===== config.mk =====
export PLATFORM = ihp-sg13g2
export DESIGN_NAME = series_ctrl_flat
export DESIGN_NICKNAME = d
export VERILOG_FILES = /design/src/rtl/series_if.sv /design/src/rtl/series_ctrl.sv /design/src/flat_wrapper.sv
export SDC_FILE = /design/constraint.sdc
export NUM_CORES = 1
export LEC_CHECK = 0
export BUFFER_PORTS_ARGS = -buffer_cell sg13g2_buf_2
export CAP_MARGIN = 20
export CORE_AREA = 30 30 93 96
export CTS_CLUSTER_DIAMETER = 60
export DETAILED_ROUTE_END_ITERATION = 8
export DIE_AREA = 0 0 123 126
export GPL_ROUTABILITY_DRIVEN = 0
export PLACE_DENSITY = 0.56
export SETUP_SLACK_MARGIN = 0.4
export SKIP_CTS_REPAIR_TIMING = 1
export SLEW_MARGIN = 15
export SYNTH_ARGS = -nofsm -noshare
export SYNTH_HDL_FRONTEND = slang
export SYNTH_SLANG_ARGS = --single-unit

===== constraint.sdc =====
create_clock -name clk -period 1.45 [get_ports clk]
set_clock_uncertainty 0.1 [all_clocks]
set_input_delay 0.29 -clock clk [delete_from_list [all_inputs] [get_ports clk]]
set_output_delay 0.29 -clock clk [all_outputs]
set_load 0.03 [all_outputs]

===== src/rtl/series_if.sv =====
// series_if: start/stop/multiply handshake and status bundle between the
// series evaluator controller (slave side) and the user pins plus the
// accumulate/multiply datapath (master side).
interface series_if #(
   parameter int TERM_W = 5
);
   logic              start;
   logic              stop;
   logic              mul_done;
   logic              abort;
   logic [2:0]        state;
   logic              load;
   logic              acc_en;
   logic              mul_start;
   logic              fin_en;
   logic              busy;
   logic              done;
   logic [TERM_W-1:0] term_cnt;
   logic              limit_hit;

   modport master (
      output start, stop, mul_done, abort,
      input  state, load, acc_en, mul_start, fin_en, busy, done, term_cnt, limit_hit
   );

   modport slave (
      input  start, stop, mul_done, abort,
      output state, load, acc_en, mul_start, fin_en, busy, done, term_cnt, limit_hit
   );
endinterface


===== src/rtl/series_ctrl.sv =====
// series_ctrl: control FSM for the iterative Taylor-series evaluator.
// Sequences INIT -> ACCUM -> (MULT -> ACCUM)* -> FINISH, with a multi-cycle
// multiply handshake, a term counter and a synchronous abort.
// Optional feature: define SERIES_TERM_LIMIT_EN to force FINISH once
// MAX_TERMS accumulate steps have been taken (sets limit_hit).
// Every output is decoded from registered state only.
module series_ctrl #(
   parameter int TERM_W    = 5,
   parameter int MAX_TERMS = 16
) (
   input  logic     clk,
   input  logic     rst,
   series_if.slave  bus
);

   typedef enum logic [2:0] {
      S_IDLE   = 3'd0,
      S_ARMED  = 3'd1,
      S_INIT   = 3'd2,
      S_ACCUM  = 3'd3,
      S_FINISH = 3'd4,
      S_MULT   = 3'd5
   } state_t;

   if (MAX_TERMS < 1 || MAX_TERMS > (1 << TERM_W)) begin : g_max_terms_illegal
      $error("series_ctrl: MAX_TERMS must lie in 1..2**TERM_W");
   end

   state_t            state_q, state_d;
   logic [TERM_W-1:0] term_cnt_q, term_cnt_d;
   logic              limit_hit_q, limit_hit_d;
   logic              mul_first_q, mul_first_d;
   logic              limit_cond;

`ifdef SERIES_TERM_LIMIT_EN
   localparam logic [TERM_W-1:0] LIMIT_VAL = TERM_W'(MAX_TERMS - 1);
   // The last permitted ACCUM is the one entered with MAX_TERMS-1 completed terms.
   assign limit_cond = (term_cnt_q == LIMIT_VAL);
`else
   // No hard limit: only stop or abort ends ACCUM; term_cnt wraps freely.
   assign limit_cond = 1'b0;
`endif

   // State, term counter, limit flag and first-MULT-cycle marker registers.
   always_ff @(posedge clk or posedge rst) begin
      if (rst) begin
         state_q     <= S_IDLE;
         term_cnt_q  <= '0;
         limit_hit_q <= 1'b0;
         mul_first_q <= 1'b0;
      end else begin
         state_q     <= state_d;
         term_cnt_q  <= term_cnt_d;
         limit_hit_q <= limit_hit_d;
         mul_first_q <= mul_first_d;
      end
   end

   // Next-state logic: abort beats stop, stop beats the term limit.
   always_comb begin
      state_d     = state_q;
      term_cnt_d  = term_cnt_q;
      limit_hit_d = limit_hit_q;
      mul_first_d = 1'b0;
      if (bus.abort && state_q != S_IDLE) begin
         // Counters hold so software can see how far the cancelled run got.
         state_d = S_IDLE;
      end else begin
         case (state_q)
            S_IDLE:   if (bus.start) state_d = S_ARMED;
            S_ARMED: begin
               if (!bus.start) begin
                  // Clear on entry so INIT already shows a fresh count.
                  state_d     = S_INIT;
                  term_cnt_d  = '0;
                  limit_hit_d = 1'b0;
               end
            end
            S_INIT:   state_d = S_ACCUM;
            S_ACCUM: begin
               if (bus.stop) begin
                  state_d = S_FINISH;
               end else if (limit_cond) begin
                  state_d     = S_FINISH;
                  limit_hit_d = 1'b1;
               end else begin
                  state_d     = S_MULT;
                  term_cnt_d  = term_cnt_q + 1'b1;
                  mul_first_d = 1'b1;
               end
            end
            S_MULT:   if (bus.mul_done) state_d = S_ACCUM;
            S_FINISH: state_d = S_IDLE;
            default:  state_d = S_IDLE;
         endcase
      end
   end

   assign bus.state     = state_q;
   assign bus.load      = (state_q == S_INIT);
   assign bus.acc_en    = (state_q == S_ACCUM);
   assign bus.mul_start = (state_q == S_MULT) && mul_first_q;
   assign bus.fin_en    = (state_q == S_FINISH);
   assign bus.done      = (state_q == S_FINISH);
   assign bus.busy      = (state_q == S_INIT) || (state_q == S_ACCUM) ||
                          (state_q == S_MULT) || (state_q == S_FINISH);
   assign bus.term_cnt  = term_cnt_q;
   assign bus.limit_hit = limit_hit_q;

endmodule

===== src/flat_wrapper.sv =====
// flat-port wrapper written by rule: the top's interface ports become plain ports
module series_ctrl_flat 
#(
   parameter int TERM_W    = 5,
   parameter int MAX_TERMS = 16
)
  (clk, rst, bus_start, bus_stop, bus_mul_done, bus_abort, bus_state, bus_load, bus_acc_en, bus_mul_start, bus_fin_en, bus_busy, bus_done, bus_term_cnt, bus_limit_hit);
  series_if #(.TERM_W(TERM_W)) bus_i ();
  input  logic clk;
  input  logic rst;
  input wire logic [$bits(bus_i.start)-1:0] bus_start;
  input wire logic [$bits(bus_i.stop)-1:0] bus_stop;
  input wire logic [$bits(bus_i.mul_done)-1:0] bus_mul_done;
  input wire logic [$bits(bus_i.abort)-1:0] bus_abort;
  output wire logic [$bits(bus_i.state)-1:0] bus_state;
  output wire logic [$bits(bus_i.load)-1:0] bus_load;
  output wire logic [$bits(bus_i.acc_en)-1:0] bus_acc_en;
  output wire logic [$bits(bus_i.mul_start)-1:0] bus_mul_start;
  output wire logic [$bits(bus_i.fin_en)-1:0] bus_fin_en;
  output wire logic [$bits(bus_i.busy)-1:0] bus_busy;
  output wire logic [$bits(bus_i.done)-1:0] bus_done;
  output wire logic [$bits(bus_i.term_cnt)-1:0] bus_term_cnt;
  output wire logic [$bits(bus_i.limit_hit)-1:0] bus_limit_hit;
  assign bus_i.start = bus_start;
  assign bus_i.stop = bus_stop;
  assign bus_i.mul_done = bus_mul_done;
  assign bus_i.abort = bus_abort;
  assign bus_state = bus_i.state;
  assign bus_load = bus_i.load;
  assign bus_acc_en = bus_i.acc_en;
  assign bus_mul_start = bus_i.mul_start;
  assign bus_fin_en = bus_i.fin_en;
  assign bus_busy = bus_i.busy;
  assign bus_done = bus_i.done;
  assign bus_term_cnt = bus_i.term_cnt;
  assign bus_limit_hit = bus_i.limit_hit;
  series_ctrl #(.TERM_W(TERM_W), .MAX_TERMS(MAX_TERMS)) u_core (.clk(clk), .rst(rst), .bus(bus_i));
endmodule

==> impl_metrics.toml, run 1 <==
[status]
status = "finished clean"

[cells_and_area]
layout_common_cells = "17 x buf_2, 10 x o21ai_1, 10 x buf_1, 6 x buf_8, 6 x dfrbpq_1"
drive_gt1_frac = 0.389
syn2layout_area_growth_pct = 39.4
final_core_util = 0.335
finalNonFillerCells = 95
fin_nets = 102
design_area_um2 = 1340
layout_commonest_cell = "buf_2"
diodes = 0

[synthesis]
synth_cell_types = 22
syn_inst = 63
syn_avg_cell_area_um2 = 15.3
netlist_area_um2 = 963
synth_fp_nets = 69
ys_ff_latch = 9
yosysSeqAreaShare = 0.458
ys.warnings.count = 1

[critical_path]
r2r-end = "u_core.bus.term_cnt[1]$_DFFE_PP0P_"
slowest_stage = "dfrbpq_2"
critical_path_class = "reg2out"
reg2reg_slack_ps = 430
r2r-start = "u_core.bus.state[1]$_DFFE_PP0P_"
critical-path-top-delay-family = "simple AND/OR/NAND/NOR gates"
end_kind = "output port"
critical_path_required_ps = 1060
crit_buf_inv = 2
cp.arrival_ps = 780
path_cells = "inv_4 -> and3_1 -> and2_1 -> buf_8"
rr_worst_depth = 6
max_stage_delay_ps = 240
critPathMaxFanout = 7
start_kind = "flip-flop"

[die]
taps = 0
start_util = 0.240
fp.dieH_um = 126
num_rows = 17
core_um2 = 4010
fp.dieArea_um2 = 15500
io_pins = 21
fp.dieW_um = 123

[drt]
drt-initial-drc-count = 27
avgRoutedWirePerCell_um = 24.0
metal3_length_mm = 1.19
wl_mm = 2.28
vias = 502
avgViaCountPerCell = 5.28
metal2Wirelength_mm = 1.08
ant_nets = 0
metal4_length_um = 6
drc = 0
dr.pass1.iters = 4

[global_routing]
grt-ovfl-total = 0
grt_use_total = 0.0197
grt_max_degree = 9
grt_pass1_wl_mm = 3.28
grt_pass1_vias = 516
antenna_found_initial = 0

[timing]
tns_ps = 0
max_slew_margin = 0.930
final-setup-viol-count = 0
max_freq_ghz = 0.851
hold_viol = 0
fin_crit_ps = 1170
maxSlewViolCount = 0
worst_pin_slew_ps = 175
drv_fanout = 0
finalCritPeriodShare = 0.810
hold_slack_ps = 200
timing.final.ws_setup_ps = 275
rsz0062_at_grt = "yes"

[hold_path]
hold_end = "u_core.bus.state[1]$_DFFE_PP0P_"
hold_depth = 2
hold_class = "in2reg"
holdCritStartpoint = "bus_abort"

[power]
p_sw_mw = 0.172
p_seq_frac = 0.575
power_frac_comb = 0.276
p_clk_frac = 0.149
leakage_nw = 173
p_int_mw = 0.500
power_density_nw_per_um2 = 501
ir_worst_vdd_mv = 2.67
total_power_mw = 0.672
netSwitchingFraction = 0.255

[place]
placedInstanceArea_um2 = 1140
dpl.hpwl_mm = 1.78
pre_cts_ws_ps = 330
port_buffers = 19
place_inst = 82

[clocking]
clockRootBuffer = "buf_2"
cts_tree = "built"
ctsHtreeMaxLevel = 1
clk_pin_slew_worst_paths_ps = 60
clockBufferDepth = 2
insertion_delay_ps = 160
clkSinkCount = 9
cts_made_buffers = 3

[run]
maxCapViolCount = 0
-- state kept, by name, indices dropped and copies added, names as in the netlist --
signal and count:
u_core.bus.term_cnt 5, u_core.mul_first_q 1, u_core.bus.state 3
-- worst max-delay path by stage --
stage,startpoint,to,slack (ps),depth (start not counted)
3_5_place_dp,bus_stop,u_core.bus.term_cnt[4]$_DFFE_PP0P_,330,5
5_1_grt,u_core.bus.state[1]$_DFFE_PP0P_,bus_mul_start,220,4
6_report,u_core.bus.state[1]$_DFFE_PP0P_,bus_mul_start,280,4
3_3_place_gp,bus_stop,u_core.bus.term_cnt[4]$_DFFE_PP0P_,350,5
4_1_cts,u_core.bus.state[1]$_DFFE_PP0P_,bus_load,210,4
2_1_floorplan,u_core.bus.state[1]$_DFFE_PP0P_,bus_fin_en,360,5
-- cell families after synthesis --
| logic type | count (synthesis) | share of synthesized area |
|---|---|---|
| compound gates | 15 | 0.143 |
| simple gates | 28 | 0.269 |
| other cells | 1 | 0.00753 |
| flops | 9 | 0.458 |
| buf+inv | 7 | 0.0621 |
| mux | 3 | 0.0603 |
-- per-layer routing --
metal / GRT usage / part of all wire
Metal5: 0 / 0
Metal4: 0 / 0.0026
Metal3: 0.0394 / 0.52
Metal2: 0.0391 / 0.47
-- Yosys cell counts --
| master | n | share of area |
|---|---|---|
| o21ai_1 | 10 | 0.094 |
| dfrbpq_1 | 9 | 0.46 |
| nand2_1 | 6 | 0.045 |
| nand2b_1 | 5 | 0.047 |
| nor2_1 | 5 | 0.038 |
| a21oi_1 | 4 | 0.038 |
| and2_1 | 4 | 0.038 |
| inv_1 | 4 | 0.023 |
| buf_1 | 2 | 0.015 |
| mux2_2 | 2 | 0.041 |
| a22oi_1 | 1 | 0.011 |
| and3_1 | 1 | 0.013 |
| buf_8 | 1 | 0.024 |
| mux2_1 | 1 | 0.019 |
| nand2b_2 | 1 | 0.015 |
| nand3_1 | 1 | 0.0094 |
| nand3b_1 | 1 | 0.013 |
| nor2b_1 | 1 | 0.0094 |
| nor3_2 | 1 | 0.017 |
| nor4_1 | 1 | 0.011 |
| or3_1 | 1 | 0.013 |
| tielo | 1 | 0.0075 |
-- area by class of cell --
class / instances / area [µm²]
multi-input combinational: 46 / 474
inverter: 4 / 27.2
clock buffer: 3 / 27.2
tie: 1 / 7.26
timing repair buffer: 31 / 356
clock inverter: 1 / 5.44
sequential: 9 / 446
fill: 277 / 2670
-- power by group through the flow --
stage	Clock [mW]	Sequential, mW	Combinational [mW]
after floorplan	0	0.410	0.0895
after global placement	0	0.392	0.151
after detailed placement	0	0.392	0.152
after CTS	0.103	0.386	0.152
after global routing	0.110	0.389	0.201
final	0.100	0.386	0.186
No activity file was read; power rests on OpenSTA's default activity.
==> run 2: changes to the inputs <==
==> constraint.sdc (replaced) <==
create_clock -name clk -period 1.1 [get_ports clk]
set_clock_uncertainty 0.1 [all_clocks]
set_input_delay 0.22 -clock clk [delete_from_list [all_inputs] [get_ports clk]]
set_output_delay 0.22 -clock clk [all_outputs]
set_load 0.03 [all_outputs]
==> run 2 against run 1 <==
Against the previous run:
- the run now ends with negative setup slack unresolved
- sequential share of layout area fell by 3.7 points
- clock power increased by 22%
- routed wire length is 0.53% lower
- via count is 1.6% higher
- register-to-register slack got worse by 370 ps
- critical path depth grew 1
- first-iteration DRC count decreased by 56%
- final area is 15% higher
- core utilization rose by 4.9 points
- largest cell class is now buffers
==> impl_metrics.toml, run 2 (synthesized netlist as in run 1, its figures left out) <==
[die]
fp.dieArea_um2 = 15500
io_pins = 21
core_um2 = 4010
num_rows = 17
fp.dieW_um = 123
taps = 0
start_util = 0.240
fp.dieH_um = 126

[clocking]
cts_made_buffers = 3
clkSinkCount = 9
ctsHtreeMaxLevel = 1
clockBufferDepth = 2
cts_tree = "built"
insertion_delay_ps = 150
clk_pin_slew_worst_paths_ps = 50
clockRootBuffer = "buf_2"

[timing]
rsz0062_at_grt = "yes"
timing.final.ws_setup_ps = -9.47
tns_ps = -9.47
fin_crit_ps = 1110
drv_fanout = 0
max_slew_margin = 0.941
maxSlewViolCount = 0
hold_viol = 0
worst_pin_slew_ps = 147
finalCritPeriodShare = 1.01
max_freq_ghz = 0.901
final-setup-viol-count = 1

[drt]
metal3_length_um = 881
ant_nets = 0
metal4_length_um = 18
drt-initial-drc-count = 12
dr.pass1.iters = 4
drc = 0
wl_mm = 2.27
avgRoutedWirePerCell_um = 23.4
vias = 510
avgViaCountPerCell = 5.26
metal2Wirelength_mm = 1.37

[cells_and_area]
fin_nets = 104
fillCellCount = 263
layout_common_cells = "15 x buf_8, 10 x o21ai_1, 10 x buf_2, 10 x buf_1, 8 x dfrbpq_2"
design_area_um2 = 1540
final_core_util = 0.384
drive_gt1_frac = 0.495
finalNonFillerCells = 97
syn2layout_area_growth_pct = 59.9
layout_commonest_cell = "buf_8"
largest_reg_flops = 5
diodes = 0

[place]
placedInstanceArea_um2 = 1170
place_inst = 83
port_buffers = 19
dpl.hpwl_mm = 1.74

[global_routing]
grt_pass1_vias = 488
grt_use_total = 0.0184
antenna_found_initial = 0
grt_max_degree = 9
grt_pass1_wl_mm = 3.07
grt-ovfl-total = 0

[critical_path]
critical_path_class = "reg2out"
cp.arrival_ps = 790
start_kind = "flip-flop"
critical_path_required_ps = 780
critPathMaxFanout = 2
end_kind = "output port"

[power]
total_power_mw = 0.967
power_density_nw_per_um2 = 628
ir_worst_vdd_mv = 3.89
leakage_nw = 168

[status]
violations = "negative setup slack"
status = "finished with violations"

[run]
maxCapViolCount = 0

[hold_path]
hold_class = "in2reg"
-- run 2: layout make-up --
cell class                      count  area (µm²)  area share
Sequential cell                     9         455       0.296
Inverter                            4        29.0      0.0188
Tie cell                            1        7.26     0.00471
Timing Repair Buffer               33         535       0.347
Clock inverter                      1        5.44     0.00353
Multi-Input combinational cell     46         481       0.312
Clock buffer                        3        27.2      0.0177
-- run 2: metal layers --
layer,vias up,part of all wire,global-route usage
Metal5,-,0,0
Metal3,6,0.39,0.0277
Metal1,284,-,-
Metal4,0,0.0079,0
Metal2,220,0.60,0.0484
-- run 2: worst max-delay path, stage by stage (launching register included) --
cell and delay [ps]:
dfrbpq_2 210, buf_8 80, inv_4 20, and3_2 140, and2_2 110, buf_8 80
-- run 2: final timing paths --
path	from	slack, ps	to	depth (start not counted)
worst max-delay path	u_core.bus.state[1]$_DFFE_PP0P_	-9	bus_mul_start	5
worst min-delay path	bus_abort	150	u_core.bus.state[1]$_DFFE_PP0P_	2
min in group asynchronous	rst	170	u_core.bus.term_cnt[1]$_DFFE_PP0P_	2
max in group asynchronous	rst	530	u_core.bus.term_cnt[4]$_DFFE_PP0P_	3
worst max register to register	u_core.bus.state[1]$_DFFE_PP0P_	60	u_core.bus.term_cnt[1]$_DFFE_PP0P_	5
worst min register to register	u_core.bus.term_cnt[1]$_DFFE_PP0P_	220	u_core.bus.term_cnt[1]$_DFFE_PP0P_	1
-- run 2: report_power, final --
part	switching (mW)	internal, mW
clock	0.0650	0.0567
combinational	0.139	0.190
sequential	0.0279	0.488
-- run 2: through the flow --
| step | hold slack (ps) | setup WS (ps) |
|---|---|---|
| 2_1_floorplan | 176 | 80.3 |
| 6_report | 146 | -9.47 |
| 5_1_grt | 151 | -61.6 |
| 3_5_place_dp | 195 | 60.0 |
| 3_3_place_gp | 194 | 85.3 |
| 4_1_cts | 141 | -87.5 |
==> run 3: changes to the inputs <==
--- a/config.mk
+++ b/config.mk
@@ -12,7 +12,7 @@
 export DETAILED_ROUTE_END_ITERATION = 8
 export DIE_AREA = 0 0 123 126
 export GPL_ROUTABILITY_DRIVEN = 0
-export PLACE_DENSITY = 0.56
+export PLACE_DENSITY = 0.57
 export SETUP_SLACK_MARGIN = 0.4
 export SKIP_CTS_REPAIR_TIMING = 1
 export SLEW_MARGIN = 15
==> constraint.sdc (replaced) <==
create_clock -name clk -period 0.95 [get_ports clk]
set_clock_uncertainty 0.1 [all_clocks]
set_input_delay 0.19 -clock clk [delete_from_list [all_inputs] [get_ports clk]]
set_output_delay 0.19 -clock clk [all_outputs]
set_load 0.03 [all_outputs]
==> run 3 against run 2 <==
Against the previous run:
- the flow still finishes with violations (negative setup slack)
- hold slack got worse by 8.0 ps
- power is 18% higher
- sequential share of layout area is 1.6 points lower
- largest power group unchanged
- highest routed layer unchanged
==> impl_metrics.toml, run 3 (synthesized netlist as in run 1, its figures left out) <==
[timing]
fin_crit_ps = 1050
maxSlewViolCount = 0
rsz0062_at_grt = "yes"
finalCritPeriodShare = 1.11
final-setup-viol-count = 11
max_slew_margin = 0.934
max_freq_ghz = 0.951
tns_ps = -881
timing.final.ws_setup_ps = -102
drv_fanout = 0
hold_viol = 0
worst_pin_slew_ps = 165

[clocking]
clockBufferDepth = 2
insertion_delay_ps = 160
cts_made_buffers = 3
clk_pin_slew_worst_paths_ps = 50
clkSinkCount = 9
ctsHtreeMaxLevel = 1
cts_tree = "built"
clockRootBuffer = "buf_2"

[die]
fp.dieH_um = 126
fp.dieW_um = 123
fp.dieArea_um2 = 15500
taps = 0
start_util = 0.240
num_rows = 17
core_um2 = 4010
io_pins = 21

[cells_and_area]
fin_nets = 113
final_core_util = 0.405
syn2layout_area_growth_pct = 68.7
layout_common_cells = "15 x buf_1, 12 x buf_2, 12 x buf_8, 10 x o21ai_1, 8 x dfrbpq_2"
diodes = 0
largest_reg_flops = 5
drive_gt1_frac = 0.481
layout_commonest_cell = "buf_1"

[global_routing]
grt_pass1_vias = 512
grt_max_degree = 8
grt-ovfl-total = 0
antenna_found_initial = 0
grt_use_total = 0.0205
grt_pass1_wl_mm = 3.40

[run]
maxCapViolCount = 0

[drt]
avgRoutedWirePerCell_um = 22.4
drt-initial-drc-count = 18
wl_mm = 2.37
drc = 0
avgViaCountPerCell = 5.18
dr.pass1.iters = 4
ant_nets = 0
vias = 549

[status]
status = "finished with violations"
violations = "negative setup slack"

[power]
netSwitchingFraction = 0.244
p_seq_frac = 0.526
total_power_mw = 1.14
leakage_nw = 163
p_sw_mw = 0.277
power_frac_comb = 0.344
power_density_nw_per_um2 = 700
ir_worst_vdd_mv = 4.97
p_clk_frac = 0.130
p_int_mw = 0.860

[critical_path]
max_stage_delay_ps = 210
r2r-start = "u_core.bus.state[1]$_DFFE_PP0P_"
reg2reg_slack_ps = -80
path_cells = "inv_1 -> and3_1 -> and2_2 -> buf_4"
critical_path_required_ps = 660
crit_buf_inv = 2
critical_path_class = "reg2out"
end_kind = "output port"
critPathMaxFanout = 5
start_kind = "flip-flop"
r2r-end = "u_core.bus.term_cnt[1]$_DFFE_PP0P_"
slowest_stage = "dfrbpq_2"
critical-path-top-delay-family = "simple AND/OR/NAND/NOR gates"
rr_worst_depth = 5
cp.arrival_ps = 760

[place]
port_buffers = 19
dpl.hpwl_mm = 1.90
pre_cts_ws_ps = -11.7

[hold_path]
hold_class = "in2reg"
hold_end = "u_core.bus.state[2]$_DFFE_PP0P_"
holdCritStartpoint = "bus_mul_done"
hold_depth = 3
[run 3: cell count changes in the layout (fill, tap and decap cells not counted)]
cell and change:
buf_1 +5, buf_4 +4, buf_8 -3, buf_2 +2, and3_1 +1, and3_2 -1
buf_16 +1, nand2_1 +1, nand2_2 -1, or3_1 -1, or3_2 +1
[run 3: worst min-delay path, stage by stage]
cell and delay [ps]:
buf_2 60, o21ai_1 60, and2_1 60
[run 3: worst max-delay path by stage]
stage	startpoint	to	slack [ps]	cells past startpoint
after global routing	u_core.bus.state[1]$_DFFE_PP0P_	bus_mul_start	-150	4
after floorplan	u_core.bus.state[1]$_DFFE_PP0P_	u_core.bus.term_cnt[1]$_DFFE_PP0P_	-60	5
after global placement	bus_stop	u_core.bus.term_cnt[2]$_DFFE_PP0P_	-10	6
final	u_core.bus.state[1]$_DFFE_PP0P_	bus_mul_start	-100	4
after detailed placement	u_core.bus.state[1]$_DFFE_PP0P_	u_core.bus.term_cnt[1]$_DFFE_PP0P_	-10	4
after CTS	u_core.bus.state[1]$_DFFE_PP0P_	bus_load	-170	4
[run 3: power by group through the flow]
| stage | clock network (mW) | logic [mW] | registers (mW) |
|---|---|---|---|
| 2_1_floorplan | 0 | 0.136 | 0.630 |
| 3_3_place_gp | 0 | 0.251 | 0.599 |
| 3_5_place_dp | 0 | 0.254 | 0.601 |
| 4_1_cts | 0.151 | 0.254 | 0.592 |
| 5_1_grt | 0.160 | 0.418 | 0.603 |
| 6_report | 0.148 | 0.391 | 0.599 |
[run 3: final cells by class]
class	instances	area [µm²]
clock buffers	3	27.2
inverters	4	29.0
fillers	260	2380
clock inverters	1	5.44
multi-input cells	46	479
flip-flops and latches	9	455
tie cells	1	7.26
repair buffers	42	622
[run 3: metal layers]
layer	up-vias	global-route usage	wire, µm
Metal4	0	0	29
Metal3	9	0.0263	904
Metal2	238	0.0601	1440
Metal5	-	0	0
Metal1	302	-	-
[run 3: per-stage QoR]
stage               instance area, µm²  hold slack, ps  instances
finish                            1630             138        106
global route                      1630             148        106
CTS                               1270             138         97
detailed placement                1230             194         93
global placement                  1230             191         93
floorplan                         1010             146         63
